<file path="src/rtl/lc3_io_ctrl_if.sv">
// Bus and device-handshake signals of the LC-3 address-control / memory-mapped I/O stage.
// master = control unit and devices; slave = lc3_io_ctrl.
interface lc3_io_ctrl_if;
    logic [15:0] main_bus;
    logic        LD_MAR;
    logic        LD_MDR;
    logic        MIO_EN;
    logic        RW;
    logic        mem_en;
    logic        io_sel;
    logic [15:0] io_rdata;
    logic        R;
    logic [7:0]  kb_data;
    logic        kb_valid;
    logic        kb_ready;
    logic [7:0]  disp_data;
    logic        disp_valid;
    logic        disp_ready;
    logic        kbd_irq;
    logic        disp_irq;
    logic        mcr_run;

    modport master (
        output main_bus, LD_MAR, LD_MDR, MIO_EN, RW, kb_data, kb_valid, disp_ready,
        input  mem_en, io_sel, io_rdata, R, kb_ready, disp_data, disp_valid,
               kbd_irq, disp_irq, mcr_run
    );

    modport slave (
        input  main_bus, LD_MAR, LD_MDR, MIO_EN, RW, kb_data, kb_valid, disp_ready,
        output mem_en, io_sel, io_rdata, R, kb_ready, disp_data, disp_valid,
               kbd_irq, disp_irq, mcr_run
    );
endinterface

</file>
<file path="src/rtl/lc3_io_ctrl.sv">
// LC-3 address-control and memory-mapped I/O stage: shadows MAR/MDR, decodes the
// device page, and serves KBSR/KBDR/DSR/DDR/MCR with one-cycle R timing.
module lc3_io_ctrl #(
    parameter logic [15:0] KBSR_ADDR = 16'hFE00,
    parameter logic [15:0] KBDR_ADDR = 16'hFE02,
    parameter logic [15:0] DSR_ADDR  = 16'hFE04,
    parameter logic [15:0] DDR_ADDR  = 16'hFE06,
    parameter logic [15:0] MCR_ADDR  = 16'hFFFE
) (
    input  logic         clk,
    input  logic         rst_n,
    lc3_io_ctrl_if.slave bus
);
    logic [15:0] mar_q, mar_d;
    logic [15:0] mdr_q, mdr_d;
    logic        kbsr_rdy_q, kbsr_rdy_d;
    logic        kbsr_ie_q, kbsr_ie_d;
    logic [7:0]  kbdr_q, kbdr_d;
    logic        dsr_rdy_q, dsr_rdy_d;
    logic        dsr_ie_q, dsr_ie_d;
    logic [7:0]  ddr_q, ddr_d;
    logic [15:0] mcr_q, mcr_d;
    logic [15:0] io_rdata_q, io_rdata_d;
    logic        r_q, r_d;
    logic        disp_valid_q, disp_valid_d;

    logic        io_hit_s;
    logic        rd_en_s;
    logic        wr_en_s;
    logic [15:0] rd_val_s;

    // Device-page decode and read-data selection from pre-edge state.
    always_comb begin
        io_hit_s = (mar_q == KBSR_ADDR) || (mar_q == KBDR_ADDR) || (mar_q == DSR_ADDR) ||
                   (mar_q == DDR_ADDR)  || (mar_q == MCR_ADDR);
        rd_en_s  = bus.MIO_EN && !bus.RW && io_hit_s;
        wr_en_s  = bus.MIO_EN &&  bus.RW && io_hit_s;
        case (mar_q)
            KBSR_ADDR: rd_val_s = {kbsr_rdy_q, kbsr_ie_q, 14'b0};
            KBDR_ADDR: rd_val_s = {8'h00, kbdr_q};
            DSR_ADDR:  rd_val_s = {dsr_rdy_q, dsr_ie_q, 14'b0};
            DDR_ADDR:  rd_val_s = {8'h00, ddr_q};
            MCR_ADDR:  rd_val_s = mcr_q;
            default:   rd_val_s = io_rdata_q;
        endcase
    end

    // Next-state logic for shadows, device registers and handshakes.
    always_comb begin
        mar_d        = bus.LD_MAR ? bus.main_bus : mar_q;
        mdr_d        = (bus.LD_MDR && !bus.MIO_EN) ? bus.main_bus : mdr_q;
        kbsr_rdy_d   = kbsr_rdy_q;
        kbsr_ie_d    = kbsr_ie_q;
        kbdr_d       = kbdr_q;
        dsr_rdy_d    = dsr_rdy_q;
        dsr_ie_d     = dsr_ie_q;
        ddr_d        = ddr_q;
        mcr_d        = mcr_q;
        io_rdata_d   = io_rdata_q;
        disp_valid_d = disp_valid_q;
        r_d          = bus.MIO_EN && io_hit_s;

        // A KBDR read needs KBSR[15]=1, which blocks kb_ready, so these never collide.
        if (rd_en_s) begin
            io_rdata_d = rd_val_s;
            if (mar_q == KBDR_ADDR) begin
                kbsr_rdy_d = 1'b0;
            end else begin
                kbsr_rdy_d = kbsr_rdy_q;
            end
        end else begin
            io_rdata_d = io_rdata_q;
        end

        if (bus.kb_valid && !kbsr_rdy_q) begin
            kbdr_d     = bus.kb_data;
            kbsr_rdy_d = 1'b1;
        end else begin
            kbdr_d = kbdr_q;
        end

        if (disp_valid_q && bus.disp_ready) begin
            disp_valid_d = 1'b0;
            dsr_rdy_d    = 1'b1;
        end else begin
            disp_valid_d = disp_valid_q;
        end

        if (wr_en_s) begin
            case (mar_q)
                KBSR_ADDR: kbsr_ie_d = mdr_q[14];
                DSR_ADDR:  dsr_ie_d  = mdr_q[14];
                MCR_ADDR:  mcr_d     = mdr_q;
                DDR_ADDR: begin
                    // Only accepted while the display is idle; a held strobe cannot re-issue.
                    if (dsr_rdy_q) begin
                        ddr_d        = mdr_q[7:0];
                        dsr_rdy_d    = 1'b0;
                        disp_valid_d = 1'b1;
                    end else begin
                        ddr_d = ddr_q;
                    end
                end
                default: mcr_d = mcr_q;
            endcase
        end else begin
            mcr_d = mcr_q;
        end
    end

    // State registers with asynchronous reset.
    always_ff @(posedge clk or negedge rst_n) begin
        if (!rst_n) begin
            mar_q        <= 16'h0000;
            mdr_q        <= 16'h0000;
            kbsr_rdy_q   <= 1'b0;
            kbsr_ie_q    <= 1'b0;
            kbdr_q       <= 8'h00;
            dsr_rdy_q    <= 1'b1;
            dsr_ie_q     <= 1'b0;
            ddr_q        <= 8'h00;
            mcr_q        <= 16'h8000;
            io_rdata_q   <= 16'h0000;
            r_q          <= 1'b0;
            disp_valid_q <= 1'b0;
        end else begin
            mar_q        <= mar_d;
            mdr_q        <= mdr_d;
            kbsr_rdy_q   <= kbsr_rdy_d;
            kbsr_ie_q    <= kbsr_ie_d;
            kbdr_q       <= kbdr_d;
            dsr_rdy_q    <= dsr_rdy_d;
            dsr_ie_q     <= dsr_ie_d;
            ddr_q        <= ddr_d;
            mcr_q        <= mcr_d;
            io_rdata_q   <= io_rdata_d;
            r_q          <= r_d;
            disp_valid_q <= disp_valid_d;
        end
    end

    assign bus.io_sel     = io_hit_s;
    assign bus.mem_en     = bus.MIO_EN && !io_hit_s;
    assign bus.io_rdata   = io_rdata_q;
    assign bus.R          = r_q;
    assign bus.kb_ready   = !kbsr_rdy_q;
    assign bus.disp_data  = ddr_q;
    assign bus.disp_valid = disp_valid_q;
    assign bus.kbd_irq    = kbsr_rdy_q && kbsr_ie_q;
    assign bus.disp_irq   = dsr_rdy_q && dsr_ie_q;
    assign bus.mcr_run    = mcr_q[15];
endmodule

</file>
<file path="src/flat_wrapper.sv">
// flat-port wrapper written by rule: the top's interface ports become plain ports
module lc3_io_ctrl_flat 
#(
    parameter logic [15:0] KBSR_ADDR = 16'hFE00,
    parameter logic [15:0] KBDR_ADDR = 16'hFE02,
    parameter logic [15:0] DSR_ADDR  = 16'hFE04,
    parameter logic [15:0] DDR_ADDR  = 16'hFE06,
    parameter logic [15:0] MCR_ADDR  = 16'hFFFE
)
  (clk, rst_n, bus_main_bus, bus_LD_MAR, bus_LD_MDR, bus_MIO_EN, bus_RW, bus_kb_data, bus_kb_valid, bus_disp_ready, bus_mem_en, bus_io_sel, bus_io_rdata, bus_R, bus_kb_ready, bus_disp_data, bus_disp_valid, bus_kbd_irq, bus_disp_irq, bus_mcr_run);
  lc3_io_ctrl_if bus_i ();
  input  logic clk;
  input  logic rst_n;
  input wire logic [$bits(bus_i.main_bus)-1:0] bus_main_bus;
  input wire logic [$bits(bus_i.LD_MAR)-1:0] bus_LD_MAR;
  input wire logic [$bits(bus_i.LD_MDR)-1:0] bus_LD_MDR;
  input wire logic [$bits(bus_i.MIO_EN)-1:0] bus_MIO_EN;
  input wire logic [$bits(bus_i.RW)-1:0] bus_RW;
  input wire logic [$bits(bus_i.kb_data)-1:0] bus_kb_data;
  input wire logic [$bits(bus_i.kb_valid)-1:0] bus_kb_valid;
  input wire logic [$bits(bus_i.disp_ready)-1:0] bus_disp_ready;
  output wire logic [$bits(bus_i.mem_en)-1:0] bus_mem_en;
  output wire logic [$bits(bus_i.io_sel)-1:0] bus_io_sel;
  output wire logic [$bits(bus_i.io_rdata)-1:0] bus_io_rdata;
  output wire logic [$bits(bus_i.R)-1:0] bus_R;
  output wire logic [$bits(bus_i.kb_ready)-1:0] bus_kb_ready;
  output wire logic [$bits(bus_i.disp_data)-1:0] bus_disp_data;
  output wire logic [$bits(bus_i.disp_valid)-1:0] bus_disp_valid;
  output wire logic [$bits(bus_i.kbd_irq)-1:0] bus_kbd_irq;
  output wire logic [$bits(bus_i.disp_irq)-1:0] bus_disp_irq;
  output wire logic [$bits(bus_i.mcr_run)-1:0] bus_mcr_run;
  assign bus_i.main_bus = bus_main_bus;
  assign bus_i.LD_MAR = bus_LD_MAR;
  assign bus_i.LD_MDR = bus_LD_MDR;
  assign bus_i.MIO_EN = bus_MIO_EN;
  assign bus_i.RW = bus_RW;
  assign bus_i.kb_data = bus_kb_data;
  assign bus_i.kb_valid = bus_kb_valid;
  assign bus_i.disp_ready = bus_disp_ready;
  assign bus_mem_en = bus_i.mem_en;
  assign bus_io_sel = bus_i.io_sel;
  assign bus_io_rdata = bus_i.io_rdata;
  assign bus_R = bus_i.R;
  assign bus_kb_ready = bus_i.kb_ready;
  assign bus_disp_data = bus_i.disp_data;
  assign bus_disp_valid = bus_i.disp_valid;
  assign bus_kbd_irq = bus_i.kbd_irq;
  assign bus_disp_irq = bus_i.disp_irq;
  assign bus_mcr_run = bus_i.mcr_run;
  lc3_io_ctrl #(.KBSR_ADDR(KBSR_ADDR), .KBDR_ADDR(KBDR_ADDR), .DSR_ADDR(DSR_ADDR), .DDR_ADDR(DDR_ADDR), .MCR_ADDR(MCR_ADDR)) u_core (.clk(clk), .rst_n(rst_n), .bus(bus_i));
endmodule
</file>
<file path="config.mk">
export PLATFORM = ihp-sg13g2
export DESIGN_NAME = lc3_io_ctrl_flat
export DESIGN_NICKNAME = d
export VERILOG_FILES = /design/src/rtl/lc3_io_ctrl_if.sv /design/src/rtl/lc3_io_ctrl.sv /design/src/flat_wrapper.sv
export SDC_FILE = /design/constraint.sdc
export NUM_CORES = 1
export LEC_CHECK = 0
export BUFFER_PORTS_ARGS = -buffer_cell sg13g2_buf_2
export CORE_AREA = 22 22 173 176
export CTS_CLUSTER_DIAMETER = 100
export CTS_CLUSTER_SIZE = 6
export DETAILED_ROUTE_END_ITERATION = 8
export DIE_AREA = 0 0 195 198
export SETUP_SLACK_MARGIN = 0.5
export SLEW_MARGIN = 20
export SYNTH_ARGS = -nofsm -noshare
export SYNTH_HDL_FRONTEND = slang
export SYNTH_SLANG_ARGS = --single-unit
</file>
<file path="constraint.sdc">
create_clock -name clk -period 3.7 [get_ports clk]
set_clock_uncertainty 0.2 [all_clocks]
set_input_delay 0.37 -clock clk [delete_from_list [all_inputs] [get_ports clk]]
set_output_delay 0.37 -clock clk [all_outputs]
set_load 0.02 [all_outputs]
</file>
# --- Word-level counts from Yosys, hierarchy flattened ---
# Cells that the tools add are included.
word_totals:
  register_bits: 86
  input_bits: 32
  elab_cells: 57
classes:
  eq_ne: 5
  mux: 12
  n_reduce_logical: 28
ops:
  columns: ["operator", "count"]
  rows:
  - ["$eq 16x16->1 const B", 5]
  - ["$pmux 16 s5", 1]
  - ["$logic_and 1x1->1", 11]
  - ["$mux 1", 11]
  - ["$reduce_and 2->1", 5]
  - ["$reduce_bool 5->1", 1]
  - ["$logic_not 1->1", 4]
  - ["$logic_or 1x1->1", 4]
  - ["$reduce_bool 2->1", 2]
  - ["$reduce_and 3->1", 1]

# --- Longest topological paths before layout ---
# Gate-level depths: netlist of run 1.
logic_depth:
  depth_word: 8
  depth_mapped: 8
  depth_no_buf: 5

# --- Least setup slack after synthesis of run 1 ---
# Ideal clock, no wire load.
synth_path:
  kind: "register to register"
  from: "register u_core.mar_q[3]"
  to: "register u_core.io_rdata_q[10] (netlist: u_core.bus.io_rdata[10])"
  setup_time_ns: 0.122
  arrival_ns: 1.222
  required_ns: 3.378
  setup_slack_ns: 2.156
  path_stages_with_launch: 8
  n_path_buf: 2
  path_cell_list: "dfrbpq_1 nor4_2 and2_1 buf_8 o21ai_1 nor3_2 buf_8 mux2_1"
synth_between:
  elab_chain_cells: 7
synth_lines:
  columns: ["element", "line_no", "text"]
  rows:
  - ["start: declaration", "lc3_io_ctrl.sv:14", "logic [15:0] mar_q, mar_d;"]
  - ["start signal: assignment", "lc3_io_ctrl.sv:127", "mar_q <= mar_d;"]
  - ["$eq 16x16->1", "lc3_io_ctrl.sv:34, lc3_io_ctrl.sv:38", null]
  - ["$logic_or 1x1->1 (3 in a row)", "lc3_io_ctrl.sv:34", "io_hit_s = (mar_q == KBSR_ADDR) || (mar_q == KBDR_ADDR) || (mar_q == DSR_ADDR) ||"]
  - ["$logic_or 1x1->1", "lc3_io_ctrl.sv:35", "(mar_q == DDR_ADDR) || (mar_q == MCR_ADDR);"]
  - ["$logic_and 1x1->1", "lc3_io_ctrl.sv:36", "rd_en_s = bus.MIO_EN && !bus.RW && io_hit_s;"]
  - ["$reduce_and 2->1 (no source line)", null, null]
  - ["end signal: assignment", "lc3_io_ctrl.sv:136", "io_rdata_q <= io_rdata_d;"]
  - ["end: declaration", "lc3_io_ctrl.sv:23", "logic [15:0] io_rdata_q, io_rdata_d;"]
# Several ways; a longest one is shown, not always the timed one.
# A chain may end at the register's enable or synchronous reset.

# --- Final worst setup path of run 1 ---
layout_path:
  from: "register u_core.mar_q[9]"
  to: "output bus_mem_en"
layout_between:
  elab_chain_cells: 7
layout_lines:
  columns: ["element", "line_no", "text"]
  rows:
  - ["$eq 16x16->1", "lc3_io_ctrl.sv:34", null]
  - ["$logic_or 1x1->1 (3 in a row)", "lc3_io_ctrl.sv:34", null]
  - ["$logic_or 1x1->1 *", "lc3_io_ctrl.sv:35", null]
  - ["$logic_not 1->1 *", "lc3_io_ctrl.sv:143", "assign bus.mem_en = bus.MIO_EN && !io_hit_s;"]
  - ["$logic_and 1x1->1 *", "lc3_io_ctrl.sv:143", null]
  - ["end: declaration", "flat_wrapper.sv:22", "output wire logic [$bits(bus_i.mem_en)-1:0] bus_mem_en;"]
# Every way passes the cells marked *; elsewhere a longest branch is shown, timed or not.

==> results summary, run 1 <==
The flow ran to the end, but the final reports show violations. The checks that failed: fanout limit. The count of final setup violators is 0. The number of slew-limit violations in the final report is 0.

Of the available clock period, the critical path in the final layout requires 53.6%. The share of synthesized area in the top cell type comes to 62.8%. The cell count after synthesis came out at 277.

The commonest cells after synthesis are 86 x dfrbpq_1, 80 x mux2_1, 19 x and2_1. The synthesized cell area is 6710 um^2. The placer's final routability congestion estimate is 0.504. Fill cells in the final layout number 1420. The floorplan die height is 198 um.

Based on the critical path, the design can be clocked at up to 505 MHz. In the final layout, the multi-input gates occupy 2290 um^2. The post-cts hold buffer count came out at 0.

The count of buffer and inverter cells on the critical path came out at 3. In this design, the stage delay of the slowest critical-path cell is 200 ps. Summed over all cells, the static leakage comes to 974 nW.

The worst min-delay path category is in2reg. The post-detailed-route DRC marker count came out at 0. For the pin with the worst max-slew slack, the measured transition is 503 ps.

Of the cells placed in the final design, the portion with a size suffix greater than 1 is 21.6%. STA classifies the critical path endpoint as an output port. The leading area contributor after synthesis is dfrbpq_1. The post-route cell area came out at 8120 um^2.

For this design, the sink count on the clock tree is 86. Traced cell by cell, the critical path runs through and4_1, and3_1, buf_1, o21ai_1, inv_1, nor2_1, buf_2. The path with the worst hold slack has its endpoint at u_core.bus.disp_valid. The number of global-route vias before repair is 2636. Compared with the post-synthesis result, the final layout area differs by 21.0%.

The number of nets in the synthesized netlist is 309. The synthesized netlist contains 23 unique library cells. The minimum setup slack after placement came out at 1910 ps. The number of endpoints with negative hold slack in the final report is 0.

Counting cells, the worst reg-to-reg path comes to 7. The clock latency at the later pin of the worst-skew pair is 290 ps. Setup repair after global routing left no endpoint under its margin.

The floorplan die area came out at 38600 um^2. The count of nets left with antenna violations after detail routing is 0. The count of cells resized by post-cts repair is 0.

The number of design-rule violations left by the first detailed-router iteration is 111. In the final design database the tool counted 403 nets. The accumulated negative setup slack is 0 ps. Of all nets on the critical path, the largest fanout is 8.

The slowest stage of the critical path belongs to the cell o21ai_1. The area after detailed placement came out at 7320 um^2. The number of max-capacitance violations reported is 0. The half-perimeter wire length after placement is 9830 um. The shortest clock period the worst path allows after layout came out at 1980 ps. The critical path data required time came out at 3130 ps. The number of max-fanout violations in the final report came out at 1.

The global-route wire length before repair is 18600 um. After clock tree synthesis, the clock-pin slew on the worst setup and hold paths is 30 ps. The nature of the critical path startpoint is a register. For this block, the routed nets add up to 12100 um of wire. The number of antenna violations at the first check in global routing came to 0. In this design, the largest share of critical-path delay is due to simple AND/OR/NAND/NOR gates. The area of the placeable core came out at 22800 um^2. The number of register bits inferred by synthesis is 86. TritonCTS created 17 clock buffers. The sequential cell area in the final layout came out at 4210 um^2. The largest net degree at the start of global routing is 17. The part of the Yosys area used for sequential elements came out at 62.8%.

The horizontal die dimension came out at 195 um. The total routing usage reported by global routing is 4.41%. The post-synthesis average cell area is 24.2 um^2.

The critical path starts at u_core.mar_q[9]. TritonCTS built the clock tree. The critical path in this run is classified as reg2out. The worst setup margin is 1720 ps. The number of warning messages in the yosys log came out at 1.

Dividing total power by cell area gives a power density of 289 nW/um^2. The worst register-to-register path ends at u_core.bus.io_rdata[11]. The routed via count divided by cell count is 6.18. In this run the core area contains 40 standard-cell rows. The clock passes through at most 2 buffers. The initial cell density of the core is 29.4%. The non-filler instance count after layout is 379. During placement, the flow inserted port buffers numbering 63. The number of tapcells is 0. The total overflow left after global routing is 0.

The post-placement cell count came out at 352. The source of the worst hold timing path is bus_disp_ready. In the post-synthesis netlist, the biggest area contributors are dfrbpq_1 63%, mux2_1 22%, and2_1 2.6%.

The largest vdd supply drop came out at 0.00342 V. The count of buffers added by post-CTS timing repair for setup came out at 0. The H-tree was split into 4 levels.

The count of boundary I/O pins came out at 64. The most instantiated library cell after synthesis is dfrbpq_1. The worst hold path passes through 2 cells. The setup check on the worst reg-to-reg path leaves a slack of 1900 ps. The number of antenna diodes in the final layout is 0. The routed wire length per instance came out at 31.9 um. Measured against its own limit, the worst slew margin works out to 80.0%. In the synthesized netlist the dominant register cell turns out to be dfrbpq_1. The number of detailed-routing iterations run before antenna repair is 4.

The tree is rooted in a buf_8. The launching point of the worst reg2reg path is u_core.mar_q[9]. The via count came out at 2344. The signal arrival time at the worst endpoint is 1410 ps.
-- flip-flops by register name, indices dropped and copies added, names as in the netlist --
register,flops
u_core.kbsr_ie_q,1
u_core.mdr_q,16
u_core.mcr_q,16
u_core.mar_q,16
u_core.bus.R,1
u_core.kbsr_rdy_q,1
u_core.dsr_rdy_q,1
u_core.bus.io_rdata,16
u_core.bus.disp_valid,1
u_core.bus.disp_data,8
u_core.dsr_ie_q,1
u_core.kbdr_q,8
-- routing by layer --
layer,global-route usage [%],wire length (um)
Metal2,11.3,6740
Metal3,6.68,5100
Metal4,0.244,237
Metal5,0,0
-- cell usage in the layout (no fill, tap or decap) --
cell and instances:
a21oi_1 9, a22oi_1 2, and2_1 19, and3_1 1
and4_1 3, buf_1 27, buf_16 16, buf_2 63
buf_8 1, dfrbpq_1 86, inv_1 18, mux2_1 80
nand2_1 5, nand3_1 13, nand4_1 5, nor2_1 5
nor2b_1 3, nor3_1 2, nor3_2 1, nor4_1 2
nor4_2 1, o21ai_1 14, or2_1 2, or3_1 1
-- where the power goes --
part / internal, mW / switching, mW
logic: 0.0416 / 0.0358
clock network: 0.654 / 0.285
registers: 1.30 / 0.0224
-- worst reg2reg max path, stage delays in order, from the launching register on --
cell and delay, ps:
dfrbpq_1 180, and4_1 180, and3_1 160, buf_1 170, o21ai_1 200, nor3_2 140, buf_1 240, mux2_1 210
-- how the worst max path moves through the flow --
stage / to / slack (ps) / cells past startpoint
2_1_floorplan: u_core.bus.io_rdata[10] / 2160 / 7
3_3_place_gp: u_core.bus.io_rdata[12] / 2000 / 7
3_5_place_dp: u_core.bus.io_rdata[5] / 1910 / 7
4_1_cts: bus_mem_en / 1710 / 7
5_1_grt: bus_mem_en / 1610 / 7
6_report: bus_mem_en / 1720 / 7
-- per-stage QoR --
| stage | hold slack (ps) | power [mW] | utilization, % |
|---|---|---|---|
| detailed placement | 79.1 | 1.42 | 32.1 |
| finish | 48.0 | 2.34 | 35.6 |
| CTS | 40.8 | 2.36 | 35.6 |
| global route | 37.6 | 2.41 | 35.6 |
| floorplan | 57.0 | 1.37 | - |
| global placement | 69.4 | 1.41 | 32.1 |
-- final cells by class --
class	instances	share of cell area [%]
Clock buffer	17	9.23
Clock inverter	10	0.670
Inverter	8	0.536
Multi-Input combinational cell	168	28.2
Sequential cell	86	51.9
Timing Repair Buffer	90	9.45
-- cell families after synthesis --
family	after synthesis	synth area share, %
buffers and inverters	23	3.03
and+or+nand+nor	63	9.09
muxes	80	21.6
DFF	86	62.8
AOI/OAI and AO/OA	25	3.43
Power figures use the tool's default switching activity.
==> run 2: changes to the inputs <==
- ABC_AREA: not set -> 1
- CORE_AREA: 22 22 173 176 -> 22 22 177 180
- DIE_AREA: 0 0 195 198 -> 0 0 199 202
- clock period: 3.7 -> 1.63 ns (I/O delays scaled with it)
==> run 2 against run 1 <==
The flow finishes with violations (fanout limit, setup timing); area after synthesis is 5.7% higher; sequential share of layout area is 8.9 points lower; final cell count grew 55%; utilization grew 5.4 points; sequential cell count unchanged; combinational power grew to 3.8 times the previous value; global-route usage is 0.67 points higher.
==> results summary, run 2 <==
The antenna cell count is 0 (unchanged). The switching power summed over all nets came out at 888 uW (+160%). The signal on the critical path passes through nand2_2, nor2_2, nand2_2, nor3_2, nor2_2, buf_1, buf_1, buf_2, buf_2, buf_2, buf_1, and2_2, nand2_2, nand2_2, nand3_1, nand2_1.

The count of final setup violators came out at 9 (+9). The number of levels the H-tree was split into was 4 (unchanged). The shortest clock period the worst path allows after layout is 1660 ps. The worst setup margin came out at -33.3 ps (-1750 ps). The number of different library cells in the post-synthesis netlist came out at 24 (+4.3%). The global-route wire length before repair was 22900 um (+23%). The buffer depth of the longest clock path came out at 2 (unchanged). The slew at the pin closest to its max-slew limit was 229 ps (-274 ps). Leaving out fill and tap cells, the most frequent cell in the layout is nand2_1. The count of boundary I/O pins is 64 (unchanged). The count of nets left with antenna violations after detail routing came out at 0 (unchanged).

The number of buffers created by CTS is 17 (unchanged). The signal arrival time at the worst endpoint came out at 1640 ps (+230 ps). The number of design-rule violations left by the first detailed-router iteration came to 153 (+38%).

The half-perimeter wire length after placement came out at 11200 um (+14%). The number of rows created at floorplan is 41 (+2.5%). The area growth from synthesis to layout came out at 38.7%. The share of synthesized area spent on multiplexers is 8.44% (-13 points). The floorplan die height is 202 um (+2.0%). The power per cell area is 572 nW/um^2 (+98%). The kind of critical path is reg2reg. The sequential cell area in the final layout is 4230 um^2 (+0.43%). The post-placement cell count came out at 486 (+38%). The achievable frequency came out at 601 MHz. The via count came out at 3214 (+37%). The clock sink count came out at 86 (unchanged). Among all cell types in the netlist, the one instantiated most often is nand2_1.

In this run the clock root is driven by a buf_8. After synthesis, the largest family of logic cells by area is simple AND/OR/NAND/NOR gates. The worst stage delay on the critical path came out at 190 ps (about the same). The cell type with the highest occurrence count on the critical path is nand2_2.

The horizontal die dimension is 199 um (+2.1%). The worst min-delay path category is in2async. The largest net degree at the start of global routing is 17 (unchanged). The share of the synthesized netlist area taken by xor and xnor gates came to 0% (unchanged). The final reports fail on fanout limit, setup timing. The post-detailed-route DRC marker count came out at 0 (unchanged). STA classifies the critical path endpoint as a register. The synthesized-area fraction occupied by ao, oa, aoi and oai cells is 1.71% (-1.7 points). The number of max-fanout violations in the final report is 1 (unchanged).

The total length of routed wires came out at 15200 um (+26%). The nature of the critical path startpoint is a register. Among all flip-flop cells after synthesis, the most frequent one is dfrbpq_1. The clock latency at the later pin of the worst-skew pair came to 300 ps (about the same). The number of global-route vias before repair is 3339 (+27%).

The minimum setup slack after placement came out at -58.8 ps (-1970 ps). The routed via count divided by cell count came out at 5.48 (-11%). The total leakage power came out at 958 nW (-1.7%). In the layout the commonest cells are 98 x nand2_1, 85 x buf_2, 76 x dfrbpq_1. The net count of the finished layout came out at 606 (+50%). By count the netlist is led by 136 x nand2_1, 86 x dfrbpq_1, 33 x mux2_1. The total congestion overflow came out at 0 (unchanged).

The power share of the sequential group is 55.8% (-0.8 points). The placer's final routability congestion estimate came out at 0.504 (about the same). The initial cell density of the core came to 29.6% (+0.17 points). The leading area contributor after synthesis is dfrbpq_1.

The routed wire length per instance was 26.0 um (-18%). The number of max-capacitance violations reported is 0 (unchanged). Sorting the synthesized cells by area gives the leading types as dfrbpq_1 59%, nand2_1 14%, mux2_1 8.4%. The post-layout utilization of the core is 41.1% (+5.4 points). The switching power as a share of total power came to 15.8% (+1.1 points). The fraction of the mapped netlist area in simple logic gates is 26.9% (+18 points). The number of slew-limit violations in the final report was 0 (unchanged).

The number of antenna violations at the first check in global routing is 0 (unchanged). The critical path data required time came to 1610 ps (-1520 ps). The peak fanout along the critical path came out at 4 (-4). The floorplan die area came out at 40200 um^2 (+4.1%). The clock group share of total power was 38.9% (-1.2 points). The largest vdd supply drop is 0.0268 V (+680%). The ratio of final minimum period to clock period came out at 102%.

The post-synthesis average cell area is 17.9 um^2 (-26%). The number of buffers inserted by port buffering came out at 63 (unchanged). The cell count after synthesis is 396 (+43%). The final hold slack is 50.5 ps (+2.48 ps).

The fraction of final layout cells with drive strength greater than 1 is 34.6% (+13 points). The area of combinational cells with multiple inputs is 2790 um^2 (+22%). The total routing usage reported by global routing is 5.09% (+0.67 points).

The number of detailed-routing iterations run before antenna repair came to 4 (unchanged). The part of the Yosys area used for sequential elements was 59.4% (-3.4 points). The post-synth net total came out at 428 (+39%). The relative contribution of combinational cells to total power is 5.2% (+1.9 points). The number of register bits inferred by synthesis was 86 (unchanged). The synthesized cell area came to 7090 um^2 (+5.7%).

TritonCTS built the clock tree. The filler cell count came out at 1457 (+2.6%). The clock slew at the register clock pins of the worst setup and hold paths is 30 ps (about the same). The number of tapcells came to 0 (unchanged).

The area share of the largest cell type after synthesis came out at 59.4% (-3.4 points). The normalized max-slew margin came out at 90.9% (+11 points). The number of warning messages in the yosys log came out at 1 (unchanged).

The design internal power came to 4.74 mW (+140%). The run finished, with violations left. The non-filler instance count after layout is 586 (+55%).

The area of the placeable core came to 24000 um^2 (+5.1%). Setup repair after global routing could not meet its margin everywhere. The number of endpoints with negative hold slack in the final report is 0 (unchanged). The slowest stage of the critical path is the dfrbpq_2 cell.
run 2: cell types whose count changed after synthesis, moves of 6 or more:
cell	before	now
and2_1	19	2
inv_1	8	16
mux2_1	80	33
nand2_1	5	136
nand2_2	0	25
nand3_1	13	28
nor2_1	5	15
nor2_2	0	6
o21ai_1	14	7
run 2: power groups by stage:
stage	sequential, mW	clock [mW]	combinational [mW]
after global routing	3.16	2.31	0.322
after CTS	3.14	2.22	0.294
final	3.14	2.19	0.295
after floorplan	3.12	0	0.135
after global placement	3.15	0	0.224
after detailed placement	3.16	0	0.227
run 2: layer usage:
metal / global-route usage [%] / wire length (um)
Metal4: 0 / 442
Metal2: 12.4 / 7980
Metal3: 8.38 / 6810
Metal5: 0 / 0
run 2: cells by family (layout without fill, tap and decap cells):
family | count (synthesis) | after routing
mux | 33 | 33
flops | 86 | 86
buf+inv | 33 | 223
simple gates | 231 | 231
compound gates | 13 | 13
run 2: final cells by class:
class	count	area share (%)
Inverter	18	1.03
Multi-Input combinational cell	277	28.4
Timing Repair Buffer	174	19.1
Clock buffer	21	7.92
Sequential cell	86	43.0
Clock inverter	10	0.554
run 2: repair_timing:
action,in CTS,in global routing
gates resized for setup,30,42
hold buffers,33,0
cloned,0,0
setup buffers,24,12
hold endpoints to repair,50,0
pin swaps,10,30
setup endpoints to repair,53,56
run 2: critical path, delay by kind of cell, from the launching register on:
| kind | cells | cell delay, ps |
|---|---|---|
| buffers and inverters | 6 | 400 |
| DFF | 1 | 190 |
| and+or+nand+nor | 10 | 740 |
run 2: path summary, 6_finish.rpt:
check,slack [ps],cells past startpoint,startpoint,end
max,-30,16,u_core.mar_q[13],u_core.bus.io_rdata[14]
min,50,2,rst_n,u_core.mar_q[15]
max reg2reg,-30,16,u_core.mar_q[13],u_core.bus.io_rdata[14]
min reg2reg,80,2,u_core.mdr_q[13],u_core.mcr_q[13]
max in group asynchronous,540,4,rst_n,u_core.mdr_q[13]
min in group clk,50,3,bus_LD_MDR,u_core.mdr_q[5]
run 2: stage by stage:
stage,total power [mW],cell area (um^2),TNS (ps)
3_5_place_dp,3.38,7920,-231
5_1_grt,5.79,9830,-3640
4_1_cts,5.65,9590,0
6_report,5.63,9830,-138
3_3_place_gp,3.38,7920,-65.2
2_1_floorplan,3.26,7190,0
==> run 3: changes to the inputs <==
- REMOVE_ABC_BUFFERS: not set -> 1
==> run 3 against run 2 <==
Critical path depth shrank 3; the run still ends with fanout limit, setup timing unresolved; sequential power is essentially flat; global-route usage is essentially flat; largest power group unchanged; first-iteration DRC count shrank 9.2%; critical endpoint is now u_core.bus.disp_data[4]; combinational power is essentially flat; via count shrank 1.7%.
==> results summary, run 3 (synthesis gave the netlist of run 2 again) <==
The via count came out at 3160 (-1.7%). The global-route wire length before repair is 22800 um (-0.28%). The worst setup margin is -27.4 ps (+5.94 ps).

STA classifies the critical path endpoint as a register. The initial cell density of the core was 29.6% (unchanged). The number of buffers inserted by port buffering came out at 63 (unchanged). The area after detailed placement came to 7830 um^2 (-1.2%). The count of buffer and inverter cells on the critical path is 4 (-2). The number of antenna violations at the first check in global routing is 0 (unchanged). Among all stages on the critical path, the largest delay is contributed by dfrbpq_2. The area of the placeable core is 24000 um^2 (unchanged). The antenna cell count was 0 (unchanged).

The Metal2 layer wirelength in the final routing is 8040 um (+0.76%). The accumulated negative setup slack is -163 ps (-24.7 ps). The clock sink count is 86 (unchanged).

The placer's final routability congestion estimate is 0.487 (-3.3%). The run finished, with violations left. The total length of routed wires is 14900 um (-2.3%). By instance count, the cell type seen most on the critical path is nand3_1. The tightest min-delay check is of the in2async type. The worst stage delay on the critical path is 190 ps (about the same). Traced cell by cell, the critical path runs through inv_2, nor2_2, nand3_1, nor3_2, nor2_2, nand3_1, buf_2, nand3_1, buf_2, nor2b_2, buf_8, nand2_1, nand2_1. The area of combinational cells with multiple inputs came to 2840 um^2 (+1.6%). The horizontal die dimension is 199 um (unchanged).

The critical path is of the reg2reg type. The clock slew at the register clock pins of the worst setup and hold paths is 30 ps (about the same). The fraction of final layout cells with drive strength greater than 1 came out at 37.1% (+2.4 points).

The relative contribution of combinational cells to total power came to 5.3% (about the same). The largest net degree at the start of global routing is 17 (unchanged). The floorplan die height is 202 um (unchanged). The number of design-rule violations left by the first detailed-router iteration is 139 (-9.2%). STA classifies the critical path startpoint as a register.

TritonCTS built the clock tree. The number of detailed-routing iterations run before antenna repair came out at 5 (+1). The number of slew-limit violations in the final report is 0 (unchanged).

The area growth from synthesis to layout is 38.5% (about the same). The number of max-capacitance violations reported is 0 (unchanged). The ratio of final minimum period to clock period is 102% (-0.36 points). The count of nets left with antenna violations after detail routing came out at 0 (unchanged). CTS placed an instance of buf_8 at the clock tree root.

The floorplan die area is 40200 um^2 (unchanged). The switching power as a share of total power was 15.5% (-0.31 points). The post-detailed-route DRC marker count is 0 (unchanged).

The clock group share of total power came to 38.5% (-0.4 points). The power after layout is 5.58 mW (-0.87%). The checks that failed: fanout limit, setup timing. The wire length on Metal4 came out at 362 um (-18%).

The number of buffers created by CTS was 17 (unchanged). The number of endpoints with negative hold slack in the final report was 0 (unchanged). The routed via count divided by cell count is 5.55 (+1.3%). The number of max-fanout violations in the final report was 1 (unchanged). The shortest clock period the worst path allows after layout is 1660 ps (-5.94 ps). The slew at the pin closest to its max-slew limit is 224 ps (-4.22 ps). The net count of the finished layout is 593 (-2.1%).

The post-route cell area came out at 9820 um^2 (about the same). The half-perimeter wire length after placement came out at 11100 um (-0.70%). The buffer depth of the longest clock path came out at 2 (unchanged). The count of boundary I/O pins came out at 64 (unchanged). Setup repair after global routing could not meet its margin everywhere. The power share of the sequential group came out at 56.2% (+0.4 points). The filler cell count is 1456 (-0.069%). The critical path data required time is 1610 ps (about the same). Leaving out fill and tap cells, the most frequent cells in the layout are 88 x nand2_1, 73 x nand2_2, 72 x buf_2, 72 x dfrbpq_1, 38 x buf_1. The non-filler instance count after layout is 569 (-2.9%). The design internal power was 4.72 mW (-0.50%). The post-placement cell count came out at 482 (-0.82%). The largest vdd supply drop came to 0.00885 V (-67%). The post-layout utilization of the core was 41.0% (about the same). The power per cell area was 568 nW/um^2 (-0.77%).

The normalized max-slew margin came out at 91.0% (+0.17 points). The routed wire length per instance was 26.2 um (+0.59%). The number of tapcells is 0 (unchanged). The count of final setup violators is 8 (-1). The number of global-route vias before repair came out at 3475 (+4.1%). The signal arrival time at the worst endpoint was 1640 ps (about the same). The total congestion overflow came out at 0 (unchanged). The total leakage power is 958 nW (about the same).

The number of rows created at floorplan is 41 (unchanged). The achievable frequency came out at 603 MHz (+0.36%). Grouping stages by cell kind, the critical path spends the most delay in simple AND/OR/NAND/NOR gates.

Leaving out fill and tap cells, the most frequent cell in the layout is nand2_1. The total routing usage reported by global routing is 5.04% (-0.046 points). The length of routed Metal3 wiring came out at 6480 um (-4.9%). The number of levels the H-tree was split into is 4 (unchanged).

The sequential cell area in the final layout came out at 4240 um^2 (+0.17%). The peak fanout along the critical path came to 8 (+4). The switching power summed over all nets was 863 uW (-2.8%). The clock latency at the later pin of the worst-skew pair came out at 300 ps (about the same).
-- run 3: power groups by stage --
stage                     logic [mW]  clock network [mW]  registers, mW
after global placement         0.224                   0           3.14
after detailed placement       0.229                   0           3.15
after global routing           0.326                2.26           3.15
after floorplan                0.130                   0           3.12
after CTS                      0.295                2.17           3.13
final                          0.296                2.15           3.14
-- run 3: stage by stage --
| stage | hold slack (ps) | worst slack [ps] |
|---|---|---|
| global route | 24.2 | -100 |
| detailed placement | 79.4 | 10.5 |
| finish | 32.7 | -27.4 |
| global placement | 75.4 | 95.7 |
| floorplan | 34.8 | -253 |
| CTS | 15.2 | 36.6 |
-- run 3: final timing paths --
| kind | startpoint | to | slack (ps) | cells past startpoint |
|---|---|---|---|---|
| min | rst_n | u_core.mcr_q[14] | 30 | 2 |
| min in group clk | bus_RW | u_core.bus.disp_valid | 40 | 5 |
| max | u_core.mar_q[1] | u_core.bus.disp_data[4] | -30 | 13 |
| max reg2reg | u_core.mar_q[1] | u_core.bus.disp_data[4] | -30 | 13 |
| max in group asynchronous | rst_n | u_core.mcr_q[6] | 890 | 2 |
| min reg2reg | u_core.bus.io_rdata[11] | u_core.bus.io_rdata[11] | 90 | 2 |
-- run 3: timing repair --
action,4_1_cts,5_1_grt
gates resized for setup,45,60
pin swaps,8,15
setup buffers,18,6
endpoints found under the hold margin,49,4
endpoints found under the setup margin,49,60
gates cloned,0,0
hold buffers,35,1
-- run 3: final cells by class --
type | count | share of cell area [%]
Sequential cell | 86 | 43.1
Multi-Input combinational cell | 277 | 28.9
Timing Repair Buffer | 161 | 18.8
Clock buffer | 17 | 7.63
Inverter | 18 | 1.03
Clock inverter | 10 | 0.554
-- run 3: routing by layer --
| layer | part of all wire, % | up-vias | global-route usage (%) |
|---|---|---|---|
| Metal5 | 0 | - | 0 |
| Metal4 | 2.4 | 0 | 0.0109 |
| Metal3 | 44 | 62 | 8.04 |
| Metal1 | - | 1681 | - |
| Metal2 | 54 | 1417 | 12.6 |
